===== config.mk =====
export PLATFORM = ihp-sg13g2
export DESIGN_NAME = iter_shifter
export DESIGN_NICKNAME = d
export VERILOG_FILES = /design/src/rtl/iter_shifter.sv
export SDC_FILE = /design/constraint.sdc
export NUM_CORES = 1
export LEC_CHECK = 0
export ABC_AREA = 1
export BUFFER_PORTS_ARGS = -buffer_cell sg13g2_buf_2
export CORE_MARGIN = 24
export CORE_UTILIZATION = 56
export CTS_CLUSTER_DIAMETER = 200
export CTS_CLUSTER_SIZE = 5
export DETAILED_ROUTE_END_ITERATION = 7
export GPL_TIMING_DRIVEN = 0
export PLACE_DENSITY = 0.82
export SYNTH_ARGS = -nofsm -noshare
export SYNTH_HDL_FRONTEND = slang
export SYNTH_SLANG_ARGS = --single-unit

===== constraint.sdc =====
create_clock -name clk -period 1.3 [get_ports clk]
set_clock_uncertainty 0.05 [all_clocks]
set_input_delay 0 -clock clk [delete_from_list [all_inputs] [get_ports clk]]
set_output_delay 0 -clock clk [all_outputs]
set_load 0.005 [all_outputs]

===== src/rtl/iter_shifter.sv =====
// iter_shifter: multi-cycle shift unit with SLL/SRL/SRA/ROL modes, STEP bits per clock,
// valid/ready handshakes on both sides and a carry-out of the last bit shifted out.  Rev 1.0
`default_nettype none

module iter_shifter #(
  parameter int WIDTH   = 32,
  parameter int SHAMT_W = 5,
  parameter int STEP    = 2
) (
  input  logic               clk,
  input  logic               rst_n,
  input  logic               abort,
  input  logic               in_valid,
  output logic               in_ready,
  input  logic [WIDTH-1:0]   in_data,
  input  logic [SHAMT_W-1:0] in_shamt,
  input  logic [1:0]         in_op,
  output logic               out_valid,
  input  logic               out_ready,
  output logic [WIDTH-1:0]   out_data,
  output logic               out_cout
);

  localparam int STEP_W = $clog2(STEP + 1);

  localparam logic [1:0] OP_SLL = 2'b00;
  localparam logic [1:0] OP_SRL = 2'b01;
  localparam logic [1:0] OP_SRA = 2'b10;
  localparam logic [1:0] OP_ROL = 2'b11;

  typedef enum logic [1:0] {
    IDLE  = 2'd0,
    SHIFT = 2'd1,
    DONE  = 2'd2
  } state_t;

  state_t             state;
  state_t             state_nxt;
  logic [WIDTH-1:0]   work;
  logic [SHAMT_W-1:0] remaining;
  logic [1:0]         op;
  logic               cout;

  logic [STEP_W-1:0]  step;
  logic [WIDTH-1:0]   shifted;
  logic               cout_nxt;

  assign in_ready  = (state == IDLE);
  assign out_valid = (state == DONE);
  assign out_data  = work;
  assign out_cout  = cout;

  always_comb begin
    step = STEP_W'(STEP);
    if (remaining < SHAMT_W'(STEP))
      step = STEP_W'(remaining);
  end

  // Each candidate step size is a fixed shift; the live step selects one of them.
  always_comb begin
    shifted  = work;
    cout_nxt = cout;
    for (int k = 1; k <= STEP; k++) begin
      if (step == STEP_W'(k)) begin
        case (op)
          OP_SLL: begin
            shifted  = work << k;
            cout_nxt = work[WIDTH-k];
          end
          OP_SRL: begin
            shifted  = work >> k;
            cout_nxt = work[k-1];
          end
          OP_SRA: begin
            shifted  = $signed(work) >>> k;
            cout_nxt = work[k-1];
          end
          OP_ROL: begin
            shifted  = (work << k) | (work >> (WIDTH - k));
            cout_nxt = work[WIDTH-k];
          end
          default: begin
            shifted  = work;
            cout_nxt = cout;
          end
        endcase
      end
    end
  end

  always_comb begin
    state_nxt = state;
    case (state)
      IDLE:  if (in_valid) state_nxt = (in_shamt == '0) ? DONE : SHIFT;
      SHIFT: if (remaining == SHAMT_W'(step)) state_nxt = DONE;
      DONE:  if (out_ready) state_nxt = IDLE;
      default: state_nxt = IDLE;
    endcase
    if (abort)
      state_nxt = IDLE;
  end

  always_ff @(posedge clk or negedge rst_n) begin
    if (!rst_n)
      state <= IDLE;
    else
      state <= state_nxt;
  end

  always_ff @(posedge clk or negedge rst_n) begin
    if (!rst_n) begin
      work      <= '0;
      remaining <= '0;
      op        <= OP_SLL;
      cout      <= 1'b0;
    end else if (abort) begin
      remaining <= '0;
    end else begin
      case (state)
        IDLE: begin
          if (in_valid) begin
            work      <= in_data;
            remaining <= in_shamt;
            op        <= in_op;
            cout      <= 1'b0;
          end
        end
        SHIFT: begin
          work      <= shifted;
          cout      <= cout_nxt;
          remaining <= remaining - SHAMT_W'(step);
        end
        default: ;
      endcase
    end
  end

endmodule

`default_nettype wire


# Word level (Yosys, flattened, before mapping)
# Cells that the tools add are included.
# totals
reg_bits,42
in_bits,44
output_inout_bits,35
elab_cells,59
# classes
add_sub_neg,1
order_cmp,1
eq_ne,14
muxes,22
n_bitwise,3
n_reduce_logical,12
# op_table
op,n
case mux 32 bit (4 select lines),2
two-way mux 32 bit,3
case mux 32 bit (2 select lines),1
bitwise OR 32 x 1 -> 32 bit,1
bitwise OR 32 x 2 -> 32 bit,1
two-way mux 2 bit,6
two-way mux 5 bit,2
case mux 5 bit (2 select lines),1
"inequality test 3 bit, second input constant",3
"== test 2 bit, second input constant",4
"== test 2 x 1 -> 1 bit, second input constant",3
case mux 1 bit (2 select lines),3
case mux 2 bit (3 select lines),1
AND reduction 3 bit,2
== test 5 x 2 -> 1 bit,1
logical NOT 5 bit,1
"less-than comparator 5 x 2 -> 1 bit, second input constant",1
AND reduction 5 bit,1
subtractor 5 x 2 -> 5 bit,1
logical NOT 2 bit,2
"inequality test 2 bit, second input constant",2
AND reduction 4 bit,1
OR reduction 2 bit,2
two-way mux 1 bit,3
5 further kinds,5

# Depth between registers and ports, before layout
# Gate-level depths: netlist of run 1.
# depth
depth_word,6
ltp_mapped,11
ltp_nobuf,10

# Least setup slack after synthesis of run 1
# OpenSTA, ideal clock, no wires.
# synth_path
kind,flip-flop to flip-flop
startpoint,register remaining[2]
endpoint,register work[16] (netlist: out_data[16])
setup_ps,117
arrival_time_ps,914
required_time_ps,1133
path_slack_ps,219
stages_incl_launch_ff,11
n_path_buf,3
synth_period_minus_slack_ps,1081
path_cell_list,dfrbpq_1 -> nor2_2 -> nand3_1 -> buf_4 -> nor3_2 -> nor2_2 -> inv_2 -> buf_8 -> buf_16 -> nand2_2 -> nand2_1
# synth_via
elab_chain_len,5
word_cells_on_any_way,8
cone_classes,1 x order compare; 3 x eq/ne; 3 x mux; 1 x reduce/logical
# synth_lines
element,line_no,source
from (decl),40,logic [SHAMT_W-1:0] remaining;
from (signal assigned),123,remaining <= in_shamt;
from (signal assigned),131,remaining <= remaining - SHAMT_W'(step);
less-than comparator 5 x 2 -> 1 bit (*),55,if (remaining < SHAMT_W'(STEP))
two-way mux 2 bit (*),55,
== test 2 x 1 -> 1 bit or == test 2 bit (tied branches),64,if (step == STEP_W'(k)) begin
inequality test 3 bit (no source line) or two-way mux 32 bit (tied branches),-,
AND reduction 4 bit (no source line) or case mux 32 bit (2 select lines) (tied branches),-,
to (signal assigned),122,work <= in_data;
to (signal assigned),129,work <= shifted;
to (decl),39,logic [WIDTH-1:0] work;
# Mark *: on every way between the ends. The rest lies on a longest branch, timed or not.
# A chain may end at the register's enable or synchronous reset.

# Worst setup path after layout of run 1
# layout_path
startpoint,register op[0]
endpoint,register work[3] (netlist: out_data[3])
# layout_via
elab_chain_len,5
word_cells_on_any_way,9
cone_classes,3 x eq/ne; 5 x mux; 1 x reduce/logical
# layout_lines
element,line_no,source
from (decl),41,logic [1:0] op;
from (signal assigned),124,op <= in_op;
== test 2 bit (tied with other cells),65,case (op)
case mux 32 bit (4 select lines),65,
two-way mux 32 bit,64,
two-way mux 32 bit (*),64,
case mux 32 bit (2 select lines) (*),119,case (state)
# Mark *: on every way between the ends. The rest lies on a longest branch, timed or not. The select of a mux whose other input is x is not followed.

==> impl_metrics.toml, run 1 <==
[critical_path]
worst_setup_path_endpoint = "out_data[3]"
cp_slowest_stage_delay_ns = 0.21
path_max_fanout = 8
path_cells = "inv_1 > nand2_1 > buf_1 > buf_2 > nand3_1 > nand2_1 > nand2_1 > nand3_1 > nand2_1 > nand2_1"
worstSetupStartpoint = "op[0]"
path_buf_inv = 3
critical_path_depth_in_cells = 10
timing.critical_path.mode_cell = "nand2_1"
worst-r2r-cell-count = 10
critical_path.slowest_cell = "dfrbpq_2"
worstSetupPathType = "flop to flop"
r2r_slack_ns = 0.05
crit_path_start_kind = "flop"
worst_path_dominant_cell_family = "simple AND/OR/NAND/NOR gates"
req_time_crit_path_ns = 1.36
regToRegEndpoint = "out_data[3]"
worst_r2r_startpoint = "op[0]"
worstPathArrival_ns = 1.31
endpoint_class_of_the_critical_path = "flop"

[pwr]
pwr-share-comb_pct = 55.0
net-switching-power_mw = 3.18
max-vdd-ir-drop_v = 0.0121
pwr-share-clk_pct = 7.4
leakage_power_nw = 187
report.power.total_mw = 7.93
cellPowerDensity_mw_per_mm2 = 995
share_seq_of_total_power_pct = 37.7
power.switching_fraction_pct = 40.1
internal_power_mw = 4.75

[yosys]
synth_top_area_share_pct = 35.6
post_synth_num_cell_types = 23
synth_most_common_cell = "nand2_1"
post_synth_most_frequent_cells = "254 x nand2_1, 81 x nand3_1, 42 x dfrbpq_1"
syn_area_per_cell_um2 = 11.5
yosys.area.top_type = "dfrbpq_1"
synth-warning-count = 1
post_synth_instance_area_mm2 = 0.00579
postSynthNetCount = 546
yosysSeqAreaShare_pct = 35.6
postSynth.topFlopCell = "dfrbpq_1"
synth_seq_cells = 42
netlist_instances = 502
netlist_top_cells_area = "dfrbpq_1 36%, nand2_1 32%, nand3_1 13%"

[timing]
whs_ns = 0.0187
report.final.slew_viol_count = 0
post_layout_min_period_ns = 1.25
fanout_violations = 0
worst_slew_pin_slew_ns = 0.284
setup_viol_count_final = 0
achievable-frequency_mhz = 803
post-route-period-util_pct = 95.8
timing.slew.headroom_pct = 88.7
post-route-worst-setup-slack_ns = 0.0543
timing.final.hold_violations = 0

[place]
numPortBuffers = 78
hpwlAfterDp_mm = 12.4
placement.cell_area_mm2 = 0.00673
finalWeightedCongestion = 0.514
placement.setup.worst_slack_ns = -0.491

[clocking]
tritoncts = "done"
clk-insertion-delay-late_ns = 0.23
cts.reportedPaths.clkPinSlew_ns = 0.05
ctsLongestPathBuffers = 2
cts_inserted_buffers = 9
cts_htree_levels = 3
cts_num_sinks = 42
root_buffer = "buf_4"

[detailed_routing]
vias = 4052
drt_wl_total_mm = 16.8
drc_errors = 0
route.antenna.remaining_nets = 0
drt_first_iter_violations = 358
vias_per_cell = 5.93
wire_per_inst_um = 24.6
drt_first_pass_iters = 5

[global_routing]
grt.overflow.total = 0
grt_start_max_net_pins = 9
grt_pass1_vias = 3862
initial_antenna_violation_count = 0
grt_pass1_wl_mm = 25.2
track_usage_pct = 9.97

[layout]
n_antenna_cell = 0
layout_cell_area_excl_fill_mm2 = 0.00797
layout.nets = 723
drive_gt1_share_pct = 24.2
num-fill-cells = 445
area.growth.synth_to_final_pct = 37.7

[worst_hold_path]
type_of_the_most_critical_hold_path = "input port to flop"

[floorplanning]
fp_rows = 26
num_tap_cells = 0
die_area_mm2 = 0.0224
chipWidth_um = 150
floorplan.core_area_mm2 = 0.00995
dieHeight_um = 150
initial_core_util_pct = 58.1
io_pins = 79

[job]
drv_cap = 0

[outcome]
status = "completed"
==> layer usage <==
| metal | wire length (um) | GRT usage (%) | share of wire (%) | vias up |
|---|---|---|---|---|
| Metal5 | 36 | 0 | 0.21 | - |
| Metal4 | 1460 | 0.602 | 8.7 | 8 |
| Metal3 | 6740 | 14.4 | 40 | 234 |
| Metal2 | 8590 | 26.4 | 51 | 1817 |
| Metal1 | - | - | - | 1993 |
==> per-stage QoR <==
stage	std cells	setup TNS, ns	util (%)
2_1_floorplan	502	0	-
3_3_place_gp	580	0	65.2
3_5_place_dp	612	-8.61	67.6
4_1_cts	672	0	77.1
5_1_grt	683	-0.145	80.1
6_report	683	0	80.1
==> power groups by stage <==
stage	combinational [mW]	clock, mW	sequential [mW]
after floorplan	2.37	0	2.86
after CTS	3.90	0.600	2.97
final	4.36	0.583	2.99
after global routing	4.79	0.651	3.04
after global placement	3.37	0	2.97
after detailed placement	3.63	0	2.97
==> state kept, by name (all words and copies together), names as in the netlist <==
signal / flops
out_data: 32
op: 2
remaining: 5
out_cout: 1
state: 2
==> placed cells by master, fill, tap and decap left out <==
cell / instances
nor3_2: 1
inv_1: 17
nand2_1: 250
dlygate4sd3_1: 39
nor2_1: 18
nand2_2: 14
xnor2_1: 1
a22oi_1: 1
buf_2: 93
nand2b_1: 6
nor2b_1: 3
nand4_1: 1
buf_16: 2
a21oi_1: 10
buf_8: 11
buf_4: 23
o21ai_1: 15
nor3_1: 8
inv_2: 4
dfrbpq_1: 34
buf_1: 34
nor2_2: 6
nand3_1: 81
dfrbpq_2: 8
inv_4: 3
==> cells by family after synthesis <==
family	Yosys count	synth area share [%]
and+or+nand+nor	388	52.8
xor gates and xnor gates	1	0.251
buffers and inverters	45	7.24
AOI/OAI and AO/OA	26	4.11
DFF	42	35.6
==> cell type report <==
| type | count | area (um^2) | area share, % |
|---|---|---|---|
| multi-input cells | 415 | 3330 | 41.8 |
| flip-flops and latches | 42 | 2070 | 26.0 |
| repair buffers | 166 | 1930 | 24.3 |
| plain buffers | 27 | 347 | 4.35 |
| clock buffers | 9 | 131 | 1.64 |
| inverters | 18 | 122 | 1.53 |
| clock inverters | 6 | 32.7 | 0.410 |
==> worst min-delay path by stage <==
| stage | from | end | slack [ns] | cells after the start |
|---|---|---|---|---|
| 6_report | out_ready | state[0] | 0.02 | 5 |
| 5_1_grt | out_ready | state[0] | 0.003 | 5 |
| 4_1_cts | out_ready | state[0] | 0.003 | 5 |
| 3_5_place_dp | in_op[0] | op[0] | 0.13 | 3 |
| 3_3_place_gp | in_op[0] | op[0] | 0.13 | 3 |
| 2_1_floorplan | rst_n | op[0] | 0.05 | 0 |
==> repair_timing <==
item                                    4_1_cts  5_1_grt
resized for setup                            33       40
hold buffers                                 39        0
pin swaps                                     4        7
endpoints found under the setup margin       38       36
setup buffers                                 6       11
endpoints found under the hold margin        37        0
==> worst min-delay path: stages <==
cell and delay, ns:
buf_2 0.06, inv_1 0.03, a22oi_1 0.07, nand3_1 0.06, o21ai_1 0.05
No activity file was read; power rests on OpenSTA's default activity.
==> run 2: changes to the inputs <==
--- a/config.mk
+++ b/config.mk
@@ -7,7 +7,7 @@
 export LEC_CHECK = 0
 export ABC_AREA = 1
 export BUFFER_PORTS_ARGS = -buffer_cell sg13g2_buf_2
-export CORE_MARGIN = 24
+export CORE_MARGIN = 20
 export CORE_UTILIZATION = 56
 export CTS_CLUSTER_DIAMETER = 200
 export CTS_CLUSTER_SIZE = 5
==> run 2 against run 1 <==
Compared with the run above: the flow now finishes with violations (setup timing); final cell count up 0.59%; count of clock-buffer cells in the layout unchanged; critical path depth rose by 2; core utilization decreased by 0.98 points; via count up 1.2%; sequential share of layout area is 0.32 points higher; combinational power decreased by 2%; worst setup slack got worse by 0.087 ns; fmax fell by 6.5%; routed wire length is 1.1% lower; largest cell class unchanged.
==> impl_metrics.toml, run 2 (synthesis results as in run 1) <==
[critical_path]
worstSetupPathType = "flop to flop"
regToRegEndpoint = "out_data[14]"
worst_setup_path_endpoint = "out_data[14]"
worst-r2r-cell-count = 12
worst_r2r_startpoint = "remaining[2]"
worstSetupStartpoint = "remaining[2]"
req_time_crit_path_ns = 1.37
r2r_slack_ns = -0.03
path_cells = "nor2_2 > nand3_1 > buf_4 > buf_2 > nand2_2 > inv_4 > buf_4 > buf_4 > nand2_1 > nand3_1 > nand2_1 > nand2_1"
crit_path_start_kind = "flop"
path_max_fanout = 8
cp_slowest_stage_delay_ns = 0.20
worstPathArrival_ns = 1.40
critical_path.slowest_cell = "dfrbpq_2"
endpoint_class_of_the_critical_path = "flop"

[clocking]
ctsLongestPathBuffers = 2
cts.reportedPaths.clkPinSlew_ns = 0.05
cts_htree_levels = 3
root_buffer = "buf_4"
cts_num_sinks = 42
cts_inserted_buffers = 9
clk-insertion-delay-late_ns = 0.23
tritoncts = "done"

[job]
drv_cap = 0

[pwr]
leakage_power_nw = 185
cellPowerDensity_mw_per_mm2 = 1000
max-vdd-ir-drop_v = 0.0214

[layout]
layout_common_cells = "253 x nand2_1, 100 x buf_2, 81 x nand3_1"
seq_area_mm2 = 0.00207
number_of_flip_flops_under_the_largest_register_name = 32
final_util_pct = 79.1
layout.cells.most_common = "nand2_1"
num-fill-cells = 464
n_antenna_cell = 0
area.growth.synth_to_final_pct = 36.0
layout.nets = 727
multi_input_comb_area_mm2 = 0.00332
drive_gt1_share_pct = 24.0

[global_routing]
grt_pass1_wl_mm = 24.6
grt.overflow.total = 0
initial_antenna_violation_count = 0
grt_pass1_vias = 3798
track_usage_pct = 10.9
grt_start_max_net_pins = 9

[detailed_routing]
wire_per_inst_um = 24.2
drt_wl_total_mm = 16.6
drc_errors = 0
drt_first_pass_iters = 5
route.antenna.remaining_nets = 0
vias_per_cell = 5.97
vias = 4099
drt_first_iter_violations = 371

[timing]
report.final.slew_viol_count = 0
fanout_violations = 0
post_layout_min_period_ns = 1.33
grt_setup_unrepaired = "yes"
worst_slew_pin_slew_ns = 0.282
timing.slew.headroom_pct = 88.7
setup_viol_count_final = 7
whs_ns = 0.0219
achievable-frequency_mhz = 750
timing.final.hold_violations = 0
post-route-period-util_pct = 103
post-route-worst-setup-slack_ns = -0.0329
finalSetupTns_ns = -0.0626

[floorplanning]
dieHeight_um = 142
floorplan.core_area_mm2 = 0.00995
die_area_mm2 = 0.0201
initial_core_util_pct = 58.1
fp_rows = 26
io_pins = 79
chipWidth_um = 142
num_tap_cells = 0

[place]
finalWeightedCongestion = 0.512
numPortBuffers = 78
placement.setup.worst_slack_ns = -0.506
hpwlAfterDp_mm = 12.0

[worst_hold_path]
type_of_the_most_critical_hold_path = "input port to flop"

[outcome]
status = "finished with violations"
violations = "setup timing"
## run 2: cell types whose count changed in the layout (fill, tap and decap cells not counted), sizes merged
cell and change:
dlygate4sd3 -5, buf +9
## run 2: final cells by class
| type | instances | area share, % |
|---|---|---|
| inverter | 18 | 1.54 |
| multi-input combinational | 415 | 42.1 |
| buffer | 27 | 4.08 |
| sequential | 42 | 26.3 |
| timing repair buffer | 170 | 23.8 |
| clock buffer | 9 | 1.66 |
| clock inverter | 6 | 0.415 |
## run 2: worst min-delay path by stage
stage	startpoint	to	slack, ns	cells after the start
2_1_floorplan	rst_n	op[0]	0.05	0
3_3_place_gp	in_op[0]	op[0]	0.13	3
3_5_place_dp	in_op[0]	op[0]	0.13	3
4_1_cts	in_data[22]	out_data[22]	0.002	5
5_1_grt	in_data[0]	out_data[0]	0.01	5
6_report	in_data[22]	out_data[22]	0.02	5
## run 2: worst max-delay path: cells and delay by family (launching register included)
| kind | cells | cell delay, ns |
|---|---|---|
| and+or+nand+nor | 7 | 0.56 |
| buffers and inverters | 5 | 0.42 |
| DFF | 1 | 0.20 |
## run 2: power breakdown
group	total [mW]	internal (mW)	switching, mW
Clock	0.602	0.269	0.333
Sequential	2.99	2.55	0.440
Combinational	4.29	1.86	2.43
Total	7.88	4.68	3.20
## run 2: layer usage
metal / vias to the layer above / global-route usage (%) / wire, um
Metal4: 2 / 0 / 1180
Metal5: - / 0 / 30
Metal3: 232 / 16.4 / 6890
Metal1: 1999 / - / -
Metal2: 1866 / 28.7 / 8540
## run 2: what timing repair did
item / in CTS / in global routing
pin swaps: 3 / 7
gates resized for setup: 32 / 34
hold endpoints to repair: 32 / 0
setup buffers: 9 / 18
hold buffers: 34 / 0
endpoints found under the setup margin: 37 / 32
## run 2: stage by stage
stage / area (um^2) / power, mW / instances
2_1_floorplan: 5790 / 5.23 / 502
3_3_place_gp: 6490 / 6.34 / 580
3_5_place_dp: 6720 / 6.59 / 611
4_1_cts: 7620 / 7.47 / 669
5_1_grt: 7870 / 8.37 / 687
6_report: 7870 / 7.88 / 687
==> run 3: changes to the inputs <==
--- a/config.mk
+++ b/config.mk
@@ -7,13 +7,15 @@
 export LEC_CHECK = 0
 export ABC_AREA = 1
 export BUFFER_PORTS_ARGS = -buffer_cell sg13g2_buf_2
+export CELL_PAD_IN_SITES_DETAIL_PLACEMENT = 1
+export CELL_PAD_IN_SITES_GLOBAL_PLACEMENT = 2
 export CORE_MARGIN = 20
-export CORE_UTILIZATION = 56
+export CORE_UTILIZATION = 32
 export CTS_CLUSTER_DIAMETER = 200
 export CTS_CLUSTER_SIZE = 5
 export DETAILED_ROUTE_END_ITERATION = 7
 export GPL_TIMING_DRIVEN = 0
-export PLACE_DENSITY = 0.82
+export PLACE_DENSITY = 0.8
 export SYNTH_ARGS = -nofsm -noshare
 export SYNTH_HDL_FRONTEND = slang
 export SYNTH_SLANG_ARGS = --single-unit
==> run 3 against run 2 <==
Compared with the run above: the flow now finishes without violations; fmax up 8.3%; global-route usage down 2.6 points; power up 3.4%; largest cell class unchanged; sequential power about the same; non-clock buffer count up 8; highest routed layer is now Metal4; core utilization down 32 points; largest power group unchanged.
==> impl_metrics.toml, run 3 (synthesis results as in run 1) <==
[floorplanning]
floorplan.core_area_mm2 = 0.0172
chipWidth_um = 174
fp_rows = 34
initial_core_util_pct = 33.6
die_area_mm2 = 0.0304
io_pins = 79
num_tap_cells = 0
dieHeight_um = 174

[clocking]
cts.reportedPaths.clkPinSlew_ns = 0.05
ctsLongestPathBuffers = 2
cts_inserted_buffers = 9
cts_num_sinks = 42
tritoncts = "done"
cts_htree_levels = 3
root_buffer = "buf_4"
clk-insertion-delay-late_ns = 0.24

[detailed_routing]
vias = 3844
drt_first_pass_iters = 4
drt_first_iter_violations = 186
wire_per_inst_um = 26.9
route.antenna.remaining_nets = 0
drc_errors = 0
drt_wl_total_mm = 18.7
vias_per_cell = 5.53

[timing]
post-route-worst-setup-slack_ns = 0.0687
setup_viol_count_final = 0
post_layout_min_period_ns = 1.23
post-route-period-util_pct = 94.7
timing.final.hold_violations = 0
report.final.slew_viol_count = 0
timing.slew.headroom_pct = 88.9
worst_slew_pin_slew_ns = 0.277
achievable-frequency_mhz = 812
grt_setup_unrepaired = "yes"
whs_ns = 0.0138
fanout_violations = 0

[critical_path]
timing.critical_path.mode_cell = "buf_1"
req_time_crit_path_ns = 1.37
endpoint_class_of_the_critical_path = "flop"
worst_r2r_startpoint = "state[1]"
worstSetupStartpoint = "state[1]"
crit_path_start_kind = "flop"
worstSetupPathType = "flop to flop"
critical_path.slowest_cell = "dlygate4sd3_1"
cp_slowest_stage_delay_ns = 0.37
path_cells = "buf_1 > nor2_2 > nand3_1 > buf_1 > nor2_1 > dlygate4sd3_1 > a21oi_1"
worstPathArrival_ns = 1.30
path_max_fanout = 5

[pwr]
net-switching-power_mw = 3.31
max-vdd-ir-drop_v = 0.0175
pwr-share-clk_pct = 7.6
internal_power_mw = 4.84
share_seq_of_total_power_pct = 36.8
cellPowerDensity_mw_per_mm2 = 1010
leakage_power_nw = 551
power.switching_fraction_pct = 40.6
pwr-share-comb_pct = 55.6

[layout]
area.growth.synth_to_final_pct = 39.6
n_antenna_cell = 0
num-fill-cells = 1323
layout.cells.most_common = "nand2_1"
number_of_flip_flops_under_the_largest_register_name = 32
stdcell_count = 695
layout.nets = 735
seq_area_mm2 = 0.00207
multi_input_comb_area_mm2 = 0.00333
layout_common_cells = "249 x nand2_1, 98 x buf_2, 81 x nand3_1"
drive_gt1_share_pct = 24.5
final_util_pct = 46.9
layout_cell_area_excl_fill_mm2 = 0.00808

[outcome]
status = "completed"

[global_routing]
grt.overflow.total = 0
initial_antenna_violation_count = 0
grt_start_max_net_pins = 9
grt_pass1_wl_mm = 28.7
grt_pass1_vias = 4112
track_usage_pct = 8.30

[place]
numPortBuffers = 78
hpwlAfterDp_mm = 14.7
place.detailed.instances = 612
placement.setup.worst_slack_ns = -0.546
finalWeightedCongestion = 0.505
placement.cell_area_mm2 = 0.00673

[worst_hold_path]
type_of_the_most_critical_hold_path = "input port to flop"
min-delay-start = "in_data[14]"

[job]
drv_cap = 0
==> run 3: cell count changes in the layout (fill, tap and decap cells not counted), moves of 2 or more <==
cell,previous run,this run
buf_1,39,45
nand2_2,11,15
buf_16,1,3
buf_8,8,12
buf_4,24,20
buf_2,100,98
dlygate4sd3_1,34,36
nand2_1,253,249
==> run 3: final cells by class <==
type / instances / share of cell area (%)
Clock buffer: 9 / 1.62
Multi-Input combinational cell: 415 / 41.3
Buffer: 27 / 4.18
Inverter: 18 / 1.55
Timing Repair Buffer: 178 / 25.3
Sequential cell: 42 / 25.7
Clock inverter: 6 / 0.404
==> run 3: power by group through the flow <==
stage | logic [mW] | clock network, mW | registers [mW]
floorplan | 2.37 | 0 | 2.86
global placement | 3.55 | 0 | 3.00
detailed placement | 3.81 | 0 | 3.01
CTS | 4.20 | 0.655 | 2.99
global route | 5.05 | 0.704 | 3.07
finish | 4.53 | 0.623 | 3.00
==> run 3: worst paths after layout <==
check	endpoint	slack, ns	depth (start not counted)
worst max-delay path	op[1]	0.07	7
worst min-delay path	out_data[14]	0.01	5
worst max register to register	op[1]	0.07	7
worst min register to register	out_cout	0.26	2
max in group asynchronous	op[1]	0.53	4
min in group asynchronous	out_data[21]	0.10	2
==> run 3: worst max-delay path: cells and delay by family, from the launching register on <==
kind	cells	cell delay, ns
AO/OA/AOI/OAI	1	0.03
AND/OR/NAND/NOR	3	0.25
buffers and inverters	3	0.57
flip-flops	1	0.21
==> run 3: metrics by stage <==
step,setup TNS [ns],total power [mW]
after floorplan,0,5.23
after global placement,-0.223,6.55
after detailed placement,-12.70,6.82
after CTS,0,7.85
after global routing,-0.0881,8.82
final,0,8.15
==> run 3: routing by layer <==
layer / up-vias / wire (um) / global-route usage, %
Metal5: - / 0 / 0
Metal2: 1764 / 10400 / 21.4
Metal3: 61 / 7930 / 12.7
Metal4: 0 / 403 / 0.103
Metal1: 2019 / - / -
==> run 3: timing repair <==
action / CTS / global route
cloned: 0 / 0
endpoints found under the setup margin: 38 / 36
hold buffers: 35 / 1
resized for setup: 48 / 33
pin swaps: 5 / 8
endpoints found under the hold margin: 33 / 1
setup buffers: 10 / 22
